<file path="src/rtl/id_ex_cond_stage.sv">
// id_ex_cond_stage: decode-to-execute pipeline register with the NZCV flag register and
// condition-code gating of the side-effecting controls.
//
// Build option: define COND_EXEC_EN to enable full condition-code evaluation. When it is
// undefined, every valid instruction executes and writes flags unconditionally.
//
// Ports:
//   clk, rst             clock, asynchronous active-low reset
//   StallE, FlushE       hazard unit: hold / bubble the E slot (flush wins)
//   *D                   decoder controls, condition, operands, destination
//   ALUFlags             {N,Z,C,V} from the execute ALU for the current E instruction
//   *E                   registered E-stage fields; PCSrcE/RegWriteE/MemWriteE/BranchE gated
//   CondExE              E instruction is valid and its condition holds
//   FlagsE               architectural flag register {N,Z,C,V}
//   ValidE               E slot holds a real instruction
module id_ex_cond_stage #(
    parameter int unsigned WIDTH = 32
) (
    input  logic             clk,
    input  logic             rst,
    input  logic             StallE,
    input  logic             FlushE,
    input  logic             PCSrcD,
    input  logic             RegWriteD,
    input  logic             MemtoRegD,
    input  logic             MemWriteD,
    input  logic             BranchD,
    input  logic             ALUSrcD,
    input  logic             ALUSelD,
    input  logic [2:0]       ALUControlD,
    input  logic [1:0]       FlagWriteD,
    input  logic [3:0]       CondD,
    input  logic [WIDTH-1:0] RD1D,
    input  logic [WIDTH-1:0] RD2D,
    input  logic [WIDTH-1:0] ExtImmD,
    input  logic [3:0]       WA3D,
    input  logic [3:0]       ALUFlags,
    output logic [2:0]       ALUControlE,
    output logic             ALUSelE,
    output logic             ALUSrcE,
    output logic             MemtoRegE,
    output logic [WIDTH-1:0] RD1E,
    output logic [WIDTH-1:0] RD2E,
    output logic [WIDTH-1:0] ExtImmE,
    output logic [3:0]       WA3E,
    output logic             PCSrcE,
    output logic             RegWriteE,
    output logic             MemWriteE,
    output logic             BranchE,
    output logic             CondExE,
    output logic [3:0]       FlagsE,
    output logic             ValidE
);

    // Control bits packed {PCSrc, RegWrite, MemtoReg, MemWrite, Branch, ALUSrc, ALUSel}
    logic [6:0]       ctrl_d, ctrl_q;
    logic [2:0]       alu_ctrl_d, alu_ctrl_q;
    logic [1:0]       flag_wr_d, flag_wr_q;
    logic [3:0]       cond_d, cond_q;
    logic [WIDTH-1:0] rd1_d, rd1_q;
    logic [WIDTH-1:0] rd2_d, rd2_q;
    logic [WIDTH-1:0] imm_d, imm_q;
    logic [3:0]       wa3_d, wa3_q;
    logic             valid_d, valid_q;
    logic [3:0]       flags_d, flags_q;

    logic             cond_ok;
    logic             cond_ex;
    logic             flag_upd;

    logic n_f, z_f, c_f, v_f;
    assign {n_f, z_f, c_f, v_f} = flags_q;

`ifdef COND_EXEC_EN
    always_comb begin
        cond_ok = 1'b0;
        unique case (cond_q)
            4'b0000: cond_ok = z_f;
            4'b0001: cond_ok = !z_f;
            4'b0010: cond_ok = c_f;
            4'b0011: cond_ok = !c_f;
            4'b0100: cond_ok = n_f;
            4'b0101: cond_ok = !n_f;
            4'b0110: cond_ok = v_f;
            4'b0111: cond_ok = !v_f;
            4'b1000: cond_ok = c_f && !z_f;
            4'b1001: cond_ok = !c_f || z_f;
            4'b1010: cond_ok = (n_f == v_f);
            4'b1011: cond_ok = (n_f != v_f);
            4'b1100: cond_ok = !z_f && (n_f == v_f);
            4'b1101: cond_ok = z_f || (n_f != v_f);
            4'b1110: cond_ok = 1'b1;
            4'b1111: cond_ok = 1'b0;
        endcase
    end
`else
    assign cond_ok = 1'b1;
    // Condition and flag values are carried but not consulted in this build.
    logic unused_cond;
    assign unused_cond = ^{cond_q, flags_q};
`endif

    // Bubbles never execute; a stalled instruction must not write flags twice on replay.
    assign cond_ex  = valid_q && cond_ok;
    assign flag_upd = cond_ex && !StallE;

    always_comb begin
        ctrl_d     = ctrl_q;
        alu_ctrl_d = alu_ctrl_q;
        flag_wr_d  = flag_wr_q;
        cond_d     = cond_q;
        rd1_d      = rd1_q;
        rd2_d      = rd2_q;
        imm_d      = imm_q;
        wa3_d      = wa3_q;
        valid_d    = valid_q;
        if (FlushE) begin
            ctrl_d     = '0;
            alu_ctrl_d = '0;
            flag_wr_d  = '0;
            cond_d     = '0;
            rd1_d      = '0;
            rd2_d      = '0;
            imm_d      = '0;
            wa3_d      = '0;
            valid_d    = 1'b0;
        end else if (!StallE) begin
            ctrl_d     = {PCSrcD, RegWriteD, MemtoRegD, MemWriteD, BranchD, ALUSrcD, ALUSelD};
            alu_ctrl_d = ALUControlD;
            flag_wr_d  = FlagWriteD;
            cond_d     = CondD;
            rd1_d      = RD1D;
            rd2_d      = RD2D;
            imm_d      = ExtImmD;
            wa3_d      = WA3D;
            valid_d    = 1'b1;
        end
    end

    // Flush does not gate this: the instruction leaving E still commits its flags.
    always_comb begin
        flags_d = flags_q;
        if (flag_upd && flag_wr_q[1]) flags_d[3:2] = ALUFlags[3:2];
        if (flag_upd && flag_wr_q[0]) flags_d[1:0] = ALUFlags[1:0];
    end

    always_ff @(posedge clk or negedge rst) begin
        if (!rst) begin
            ctrl_q     <= '0;
            alu_ctrl_q <= '0;
            flag_wr_q  <= '0;
            cond_q     <= '0;
            rd1_q      <= '0;
            rd2_q      <= '0;
            imm_q      <= '0;
            wa3_q      <= '0;
            valid_q    <= 1'b0;
            flags_q    <= '0;
        end else begin
            ctrl_q     <= ctrl_d;
            alu_ctrl_q <= alu_ctrl_d;
            flag_wr_q  <= flag_wr_d;
            cond_q     <= cond_d;
            rd1_q      <= rd1_d;
            rd2_q      <= rd2_d;
            imm_q      <= imm_d;
            wa3_q      <= wa3_d;
            valid_q    <= valid_d;
            flags_q    <= flags_d;
        end
    end

    assign PCSrcE      = ctrl_q[6] && cond_ex;
    assign RegWriteE   = ctrl_q[5] && cond_ex;
    assign MemtoRegE   = ctrl_q[4];
    assign MemWriteE   = ctrl_q[3] && cond_ex;
    assign BranchE     = ctrl_q[2] && cond_ex;
    assign ALUSrcE     = ctrl_q[1];
    assign ALUSelE     = ctrl_q[0];
    assign ALUControlE = alu_ctrl_q;
    assign RD1E        = rd1_q;
    assign RD2E        = rd2_q;
    assign ExtImmE     = imm_q;
    assign WA3E        = wa3_q;
    assign CondExE     = cond_ex;
    assign FlagsE      = flags_q;
    assign ValidE      = valid_q;

endmodule

</file>
<file path="config.mk">
export PLATFORM = asap7
export DESIGN_NAME = id_ex_cond_stage
export DESIGN_NICKNAME = d
export VERILOG_FILES = /design/src/rtl/id_ex_cond_stage.sv
export SDC_FILE = /design/constraint.sdc
export NUM_CORES = 1
export LEC_CHECK = 0
export BUFFER_PORTS_ARGS = -buffer_cell BUFx2_ASAP7_75t_R
export CORE_MARGIN = 1.5
export CORE_UTILIZATION = 30
export CORNER = WC
export DETAILED_ROUTE_END_ITERATION = 7
export PLACE_DENSITY_LB_ADDON = 0.3
export SYNTH_ARGS = -nofsm -noshare
export SYNTH_HDL_FRONTEND = slang
export SYNTH_SLANG_ARGS = --single-unit
</file>
<file path="constraint.sdc">
# times in ps, capacitances in fF
create_clock -name clk -period 300 [get_ports clk]
set_clock_uncertainty 5 [all_clocks]
set_input_delay 60 -clock clk [delete_from_list [all_inputs] [get_ports clk]]
set_output_delay 60 -clock clk [all_outputs]
set_load 2 [all_outputs]
</file>
==> flow_metrics.tcl, run 1 <==
set metrics [dict create \
    grt_pass1_vias 7910 \
    critPathArrivalTime_ps 310 \
    place_congestion 0.533 \
    fin_util 0.534 \
    fin_crit_sh 1.25 \
    critPathMaxFanout 6 \
    crit_path_top_delay_cell "DFFASRHQNx1" \
    clk_path_buf_depth 2 \
    clk_pin_slew_ps 20 \
    grt_overflow_total 0 \
    fmax_mhz 2670 \
    relSlewSlack 0.549 \
    synth.most_common_cell "NAND2x1" \
    yosysTopAreaCellShare 0.510 \
    p_clk_frac 0.431 \
    portBuffers 235 \
    avgSynthCellArea_um2 0.140 \
    fin_crit_ps 375 \
    sw_frac_of_total 0.291 \
    cp_cell_sequence "BUFx6f -> NOR2x1 -> BUFx3" \
    drv_slew 0 \
    powerDensity_nw_per_um2 6270 \
    numCtsBuffers 17 \
    grt_pass1_wl_um 4040 \
    cts.sinks 117 \
    num-nets-final 1523 \
    num_vias 8367 \
    ys_types 13 \
    final_cell_count_no_fill 1532 \
    ios 240 \
    core_area_um2 285 \
    comb_power_share 0.281 \
    end_kind "output port" \
    place_ws_ps 6.12 \
    maxCapViolations 0 \
    required_ps 235 \
    max_stage_delay_ps 99 \
    netlist_top_cells_area "DFFASRHQNx1, NAND2x1, AOI21x1" \
    root_buffer "BUFx4" \
    max_slew.worst_pin.slew_ps 144 \
    cellLeakagePower_nw 1780 \
    synthToLayoutAreaGrowth_pct 74.8 \
    n_fill_cell 1407 \
    rsz0062_at_grt "true" \
    drt-pass1-iter-count 2 \
    grt_usage 0.0772 \
    synth_ff_type "DFFASRHQNx1" \
    cts_tree "built" \
    hold_viol 0 \
    final_layout_size_suffix_gt1_frac 0.523 \
    synth_area_leader_cell "DFFASRHQNx1" \
    dpl_cell_area_um2 114 \
    status "finished with violations" \
    synthTopCellsByCount "NAND2x1, DFFASRHQNx1, AOI21x1" \
    critPathKind "reg -> out" \
    grt_start_max_net_pins 42 \
    vdd_drop_max_uv 2980 \
    yosysWarnings 1 \
    design_area_um2 152 \
    setup_tns_ps -3534 \
    final-setup-viol-count 117 \
    switchingPower_uw 277 \
    dieArea_um2 401 \
    fp.dieW_um 20.0 \
    post-place-cells 1098 \
    die_y_um 20.0 \
    cp-start-kind "flip-flop" \
    p_int_uw 674 \
    ant_nets 0 \
    synth_seq_area_share 0.510 \
    p_total_uw 953 \
    wl_per_cell_um 1.70 \
    drc 0 \
    num_rows 62 \
    start_util 0.305 \
    clk_latency_ps 120 \
    synth_area_um2 87.0 \
    wl_um 2600 \
    drtIter0Drc 72 \
    syn_inst 620 \
    hold_class "in -> reg" \
    worst_slack_ps -75.0 \
    dpl.hpwl_um 1690 \
    seqPwrFrac 0.288 \
    ys_ff_latch 117 \
    violations "negative setup slack" \
    viasPerCell 5.46 \
    hold_ws_ps 7.26 \
    synthArstFlopShare 1.00 \
    diodes 0 \
    h-tree-depth 4 \
]
-- placed cells by master (no fill, tap or decap) --
cell | netlist | routed
NAND2x1 | 222 | 221
BUFx3 | 13 | 114
NAND2x2 | 0 | 1
BUFx8 | 0 | 4
INVx3 | 0 | 1
OR2x2 | 6 | 6
OR3x1 | 2 | 2
TIEHIx1 | 1 | 117
AOI21x1 | 113 | 113
BUFx6f | 8 | 39
INVx6 | 0 | 1
OA21x2 | 4 | 4
NOR2x2 | 0 | 1
BUFx10 | 0 | 21
INVx1 | 111 | 98
BUFx4 | 0 | 1
BUFx2 | 18 | 529
NOR2x1 | 4 | 3
DFFASRHQNx1 | 117 | 117
BUFx5 | 0 | 2
INVx2 | 1 | 13
-- area by class of cell --
cell class / instances / area [µm²] / share of cell area
Sequential cell: 117 / 44.4 / 0.292
Timing Repair Buffer: 683 / 54.5 / 0.358
Tap cell: 124 / 3.62 / 0.0238
Tie cell: 117 / 5.12 / 0.0337
Clock inverter: 1 / 0.0729 / 0.000479
Multi-Input combinational cell: 351 / 34.2 / 0.225
Clock buffer: 27 / 5.06 / 0.0333
Inverter: 112 / 5.16 / 0.0339
-- repair_timing --
action | CTS | global route
endpoints found under the setup margin | 116 | 117
hold buffers | 247 | 4
gates resized for setup | 133 | 21
setup buffers | 98 | 60
endpoints found under the hold margin | 136 | 2
pin swaps | 3 | 2
-- final timing paths --
kind	start	cells past startpoint	endpoint	slack (ps)
setup / recovery	ValidE$_DFFE_PN0P_	3	RegWriteE	-75
hold / removal	StallE	3	ValidE$_DFFE_PN0P_	7
setup reg to reg	ValidE$_DFFE_PN0P_	4	FlagsE[3]$_DFFE_PN0P_	-0.3
hold reg to reg	flag_wr_q[0]$_DFFE_PN0P_	2	flag_wr_q[0]$_DFFE_PN0P_	102
max in group asynchronous	rst	4	RD2E[6]$_DFFE_PN0P_	190
min in group asynchronous	rst	4	ExtImmE[14]$_DFFE_PN0P_	25
-- per-layer routing --
metal | global-route usage | up-vias | routed length [µm]
M7 | 0 | - | 0
M6 | 0 | 0 | 0
M5 | 0.0211 | 0 | 94
M4 | 0.0428 | 101 | 339
M3 | 0.144 | 527 | 1190
M2 | 0.173 | 4464 | 974
M1 | - | 3275 | -
-- cells by family (layout without fill, tap and decap cells) --
kind of cell	count (synthesis)	after routing	synth area share
AND/OR/NAND/NOR	234	234	0.235
buffers and inverters	151	823	0.0981
AO/OA/AOI/OAI	117	117	0.156
flip-flops	117	117	0.510
other	1	117	0.000503
-- power by group through the flow --
stage	clock [mW]	combinational (mW)	sequential, mW
2_1_floorplan	0	0.109	0.278
3_3_place_gp	0	0.181	0.279
3_5_place_dp	0	0.181	0.280
4_1_cts	0.420	0.253	0.274
5_1_grt	0.432	0.282	0.276
6_report	0.411	0.267	0.275
-- worst max-delay path, delay by kind of cell, from the launching register on --
family        cells  cell delay, ps
simple gates      1              17
buf+inv           2              73
flops             1              99
-- registers in the layout (all words and copies together), names as in the netlist --
register	flops
ExtImmE	32
RD1E	32
RD2E	32
ctrl_q	7
FlagsE	4
WA3E	4
ALUControlE	3
flag_wr_q	2
ValidE	1
Note: power is estimated with default switching activity, not from simulation.
==> run 2: changes to the inputs <==
Clock period 300 ps to 450 ps, I/O delays scaled along.
==> flow_metrics.tcl, run 2 (synthesis gave the netlist of run 1 again) <==
set metrics [dict create \
    status "finished clean" \
    fin_crit_sh 0.894 \
    num_vias 6905 \
    powerDensity_nw_per_um2 4720 \
    reg2reg_depth 4 \
    cellLeakagePower_nw 1210 \
    grt_usage 0.0711 \
    hold_viol 0 \
    drv_slew 0 \
    diodes 0 \
    final_common_cell "BUFx2" \
    grt_pass1_vias 6665 \
    dpl.hpwl_um 1650 \
    hold_class "in -> reg" \
    path_buf_inv 2 \
    maxCapViolations 0 \
    drc 0 \
    clk_pin_slew_ps 21 \
    whs_endpoint "ExtImmE[29]$_DFFE_PN0P_" \
    final_layout_size_suffix_gt1_frac 0.378 \
    start_util 0.305 \
    multi_input_area_um2 34.1 \
    max_slew.worst_pin.slew_ps 200 \
    required_ps 355 \
    clk_latency_ps 120 \
    setup_tns_ps 0 \
    final_cell_count_no_fill 1227 \
    design_area_um2 126 \
    r2r-start "ValidE$_DFFE_PN0P_" \
    vdd_drop_max_uv 1980 \
    grt_pass1_wl_um 3670 \
    crit_path_top_delay_cell "DFFASRHQNx1" \
    place_ws_ps 100 \
    fin_crit_ps 402 \
    regToRegSetupSlack_ps 159 \
    fin_util 0.442 \
    regArea_um2 44.4 \
    ios 240 \
    place_congestion 0.544 \
    final-setup-viol-count 0 \
    layout_common_cells "BUFx2, NAND2x1, DFFASRHQNx1, TIEHIx1, AOI21x1" \
    h-tree-depth 4 \
    clk_path_buf_depth 2 \
    rsz0062_at_grt "false" \
    root_buffer "BUFx4" \
    end_kind "output port" \
    r2r-end "FlagsE[0]$_DFFE_PN0P_" \
    cts.sinks 117 \
    fmax_mhz 2490 \
    hold_ws_ps 8.69 \
    viasPerCell 5.63 \
    post-place-cells 1077 \
    wl_um 2310 \
    portBuffers 235 \
    core_area_um2 285 \
    p_total_uw 594 \
    n_fill_cell 1507 \
    die_y_um 20.0 \
    hold_depth 3 \
    synthToLayoutAreaGrowth_pct 44.6 \
    num-nets-final 1215 \
    max_stage_delay_ps 92 \
    hp-start "StallE" \
    grt_start_max_net_pins 56 \
    relSlewSlack 0.376 \
    wl_per_cell_um 1.88 \
    critPathMaxFanout 8 \
    grt_overflow_total 0 \
    cp-start-kind "flip-flop" \
    cts_tree "built" \
    worst_slack_ps 47.7 \
    dieArea_um2 401 \
    cp_cell_sequence "BUFx6f -> NOR2x1 -> BUFx2" \
    dpl_cell_area_um2 112 \
    critPathKind "reg -> out" \
    ant_nets 0 \
    path_delay_family "flip-flops" \
    numCtsBuffers 17 \
    drt-pass1-iter-count 2 \
    drtIter0Drc 98 \
    num_rows 62 \
    fp.dieW_um 20.0 \
    critPathArrivalTime_ps 307 \
]
run 2: report_power, final:
group	total [mW]	switching [mW]	internal, mW	leakage, nW
combinational	0.130	0.0739	0.0548	863
sequential	0.183	0.00518	0.178	239
clock	0.281	0.101	0.180	107
total	0.594	0.181	0.412	1210
run 2: area by class of cell:
type	count	area share
tie cells	117	0.0407
clock buffers	26	0.0394
clock inverters	5	0.00313
inverters	112	0.0395
well taps	124	0.0288
flip-flops and latches	117	0.353
repair buffers	375	0.225
multi-input cells	351	0.271
run 2: how the worst max path moves through the flow:
stage                       startpoint              endpoint  cells after the start
floorplan           ValidE$_DFFE_PN0P_                ValidE                      3
global placement                StallE  RD1E[29]$_DFFE_PN0P_                      4
detailed placement              StallE  RD1E[29]$_DFFE_PN0P_                      5
CTS                 ValidE$_DFFE_PN0P_                PCSrcE                      2
global route        ValidE$_DFFE_PN0P_                PCSrcE                      3
finish              ValidE$_DFFE_PN0P_                PCSrcE                      3
run 2: worst register-to-register path: stages, from the launching register on:
cell and delay, ps:
DFFASRHQNx1 92, BUFx6f 40, OR3x1 64, NAND2x1 23, OA21x2 34
run 2: per-layer routing:
| layer | wire length [µm] | track usage |
|---|---|---|
| M7 | 0 | 0 |
| M6 | 0 | 0 |
| M5 | 102 | 0.0224 |
| M4 | 289 | 0.0430 |
| M3 | 957 | 0.122 |
| M2 | 960 | 0.166 |
run 2: repair_timing:
action	in CTS	in global routing
gates resized for setup	0	0
setup buffers	0	1
hold buffers	117	1
setup endpoints to repair	0	4
endpoints found under the hold margin	131	2
==> run 3: changes to the inputs <==
Settings changed: RECOVER_POWER set to 100.
==> flow_metrics.tcl, run 3 (synthesis gave the netlist of run 1 again) <==
set metrics [dict create \
    drc 0 \
    drt-pass1-iter-count 2 \
    relSlewSlack -0.692 \
    hold_depth 3 \
    ant_nets 0 \
    num_rows 62 \
    rsz0062_at_grt "false" \
    clk_latency_ps 120 \
    hold_ws_ps 8.83 \
    cellLeakagePower_nw 1200 \
    dpl.hpwl_um 1650 \
    final_common_cell "BUFx2" \
    clk_pin_slew_ps 21 \
    num_vias 6907 \
    r2r-start "ValidE$_DFFE_PN0P_" \
    grt_pass1_vias 6665 \
    required_ps 355 \
    violations "max-slew violations" \
    vdd_drop_max_uv 1980 \
    place_ws_ps 100 \
    place_congestion 0.544 \
    setup_tns_ps 0 \
    critPathKind "reg -> out" \
    powerDensity_nw_per_um2 4750 \
    start_util 0.305 \
    max_slew.worst_pin.slew_ps 541 \
    die_y_um 20.0 \
    fin_util 0.440 \
    h-tree-depth 4 \
    dieArea_um2 401 \
    cts.sinks 117 \
    core_area_um2 285 \
    fmax_mhz 2410 \
    cts_resized 0 \
    hold_class "in -> reg" \
    regToRegSetupSlack_ps 148 \
    post-place-cells 1077 \
    grt_overflow_total 0 \
    critPathArrivalTime_ps 320 \
    grt_start_max_net_pins 56 \
    synthToLayoutAreaGrowth_pct 44.0 \
    whs_endpoint "ExtImmE[29]$_DFFE_PN0P_" \
    drv_slew 111 \
    p_total_uw 594 \
    drtIter0Drc 105 \
    numCtsBuffers 17 \
    grt_usage 0.0711 \
    status "finished with violations" \
    critPathMaxFanout 8 \
    design_area_um2 125 \
    diodes 0 \
    clk_path_buf_depth 2 \
    final_layout_size_suffix_gt1_frac 0.378 \
    reg2reg_depth 4 \
    fp.dieW_um 20.0 \
    grt_pass1_wl_um 3670 \
    end_kind "output port" \
    worst_slack_ps 34.8 \
    cts_tree "built" \
    hold_viol 0 \
    hp-start "StallE" \
    maxCapViolations 0 \
    final_cell_count_no_fill 1227 \
    num-nets-final 1215 \
    ios 240 \
    dpl_cell_area_um2 112 \
    wl_per_cell_um 1.88 \
    root_buffer "BUFx4" \
    fin_crit_ps 415 \
    r2r-end "FlagsE[0]$_DFFE_PN0P_" \
    final-setup-viol-count 0 \
    viasPerCell 5.63 \
    portBuffers 235 \
    layout_common_cells "BUFx2, NAND2x1, DFFASRHQNx1, TIEHIx1, AOI21x1" \
    fin_crit_sh 0.923 \
    wl_um 2310 \
    cp-start-kind "flip-flop" \
]
==> run 3: cell count changes in the layout (fill, tap and decap cells not counted) <==
cell / before / now
BUFx3: 6 / 3
BUFx6f: 8 / 5
BUFx5: 4 / 1
BUFx2: 357 / 367
BUFx8: 5 / 4
==> run 3: cell type report <==
cell class                      count  area, µm²
Clock inverter                      5      0.394
Multi-Input combinational cell    351       34.1
Clock buffer                       26       4.96
Timing Repair Buffer              375       27.8
Sequential cell                   117       44.4
Tap cell                          124       3.62
Fill cell                        1516        159
Tie cell                          117       5.12
Inverter                          112       4.97
==> run 3: critical path, stage by stage (launching register included) <==
cell,delay [ps]
DFFASRHQNx1,84
BUFx2,54
INVx1,25
BUFx2,36
==> run 3: how the worst max path moves through the flow <==
stage	start	to	slack, ps	cells past startpoint
final	ValidE$_DFFE_PN0P_	CondExE	35	3
after global routing	ValidE$_DFFE_PN0P_	PCSrcE	16	3
after CTS	ValidE$_DFFE_PN0P_	PCSrcE	6	2
after detailed placement	StallE	RD1E[29]$_DFFE_PN0P_	100	5
after global placement	StallE	RD1E[29]$_DFFE_PN0P_	99	4
after floorplan	ValidE$_DFFE_PN0P_	ValidE	164	3
==> run 3: where the power goes <==
part           switching, mW  total, mW  internal (mW)
registers            0.00515      0.183          0.178
logic                 0.0738      0.130         0.0553
clock network          0.101      0.281          0.180
total                  0.180      0.594          0.413
==> run 3: metal layers <==
layer	vias up	GRT usage	wire, µm
M1	2662	-	-
M2	3712	0.166	961
M3	423	0.122	960
M4	110	0.0430	286
M5	0	0.0224	102
M6	0	0	0
M7	-	0	0
==> run 3: repair_timing <==
item,CTS,global route
setup buffers,0,1
hold endpoints to repair,131,2
hold buffers,117,1
endpoints found under the setup margin,0,4
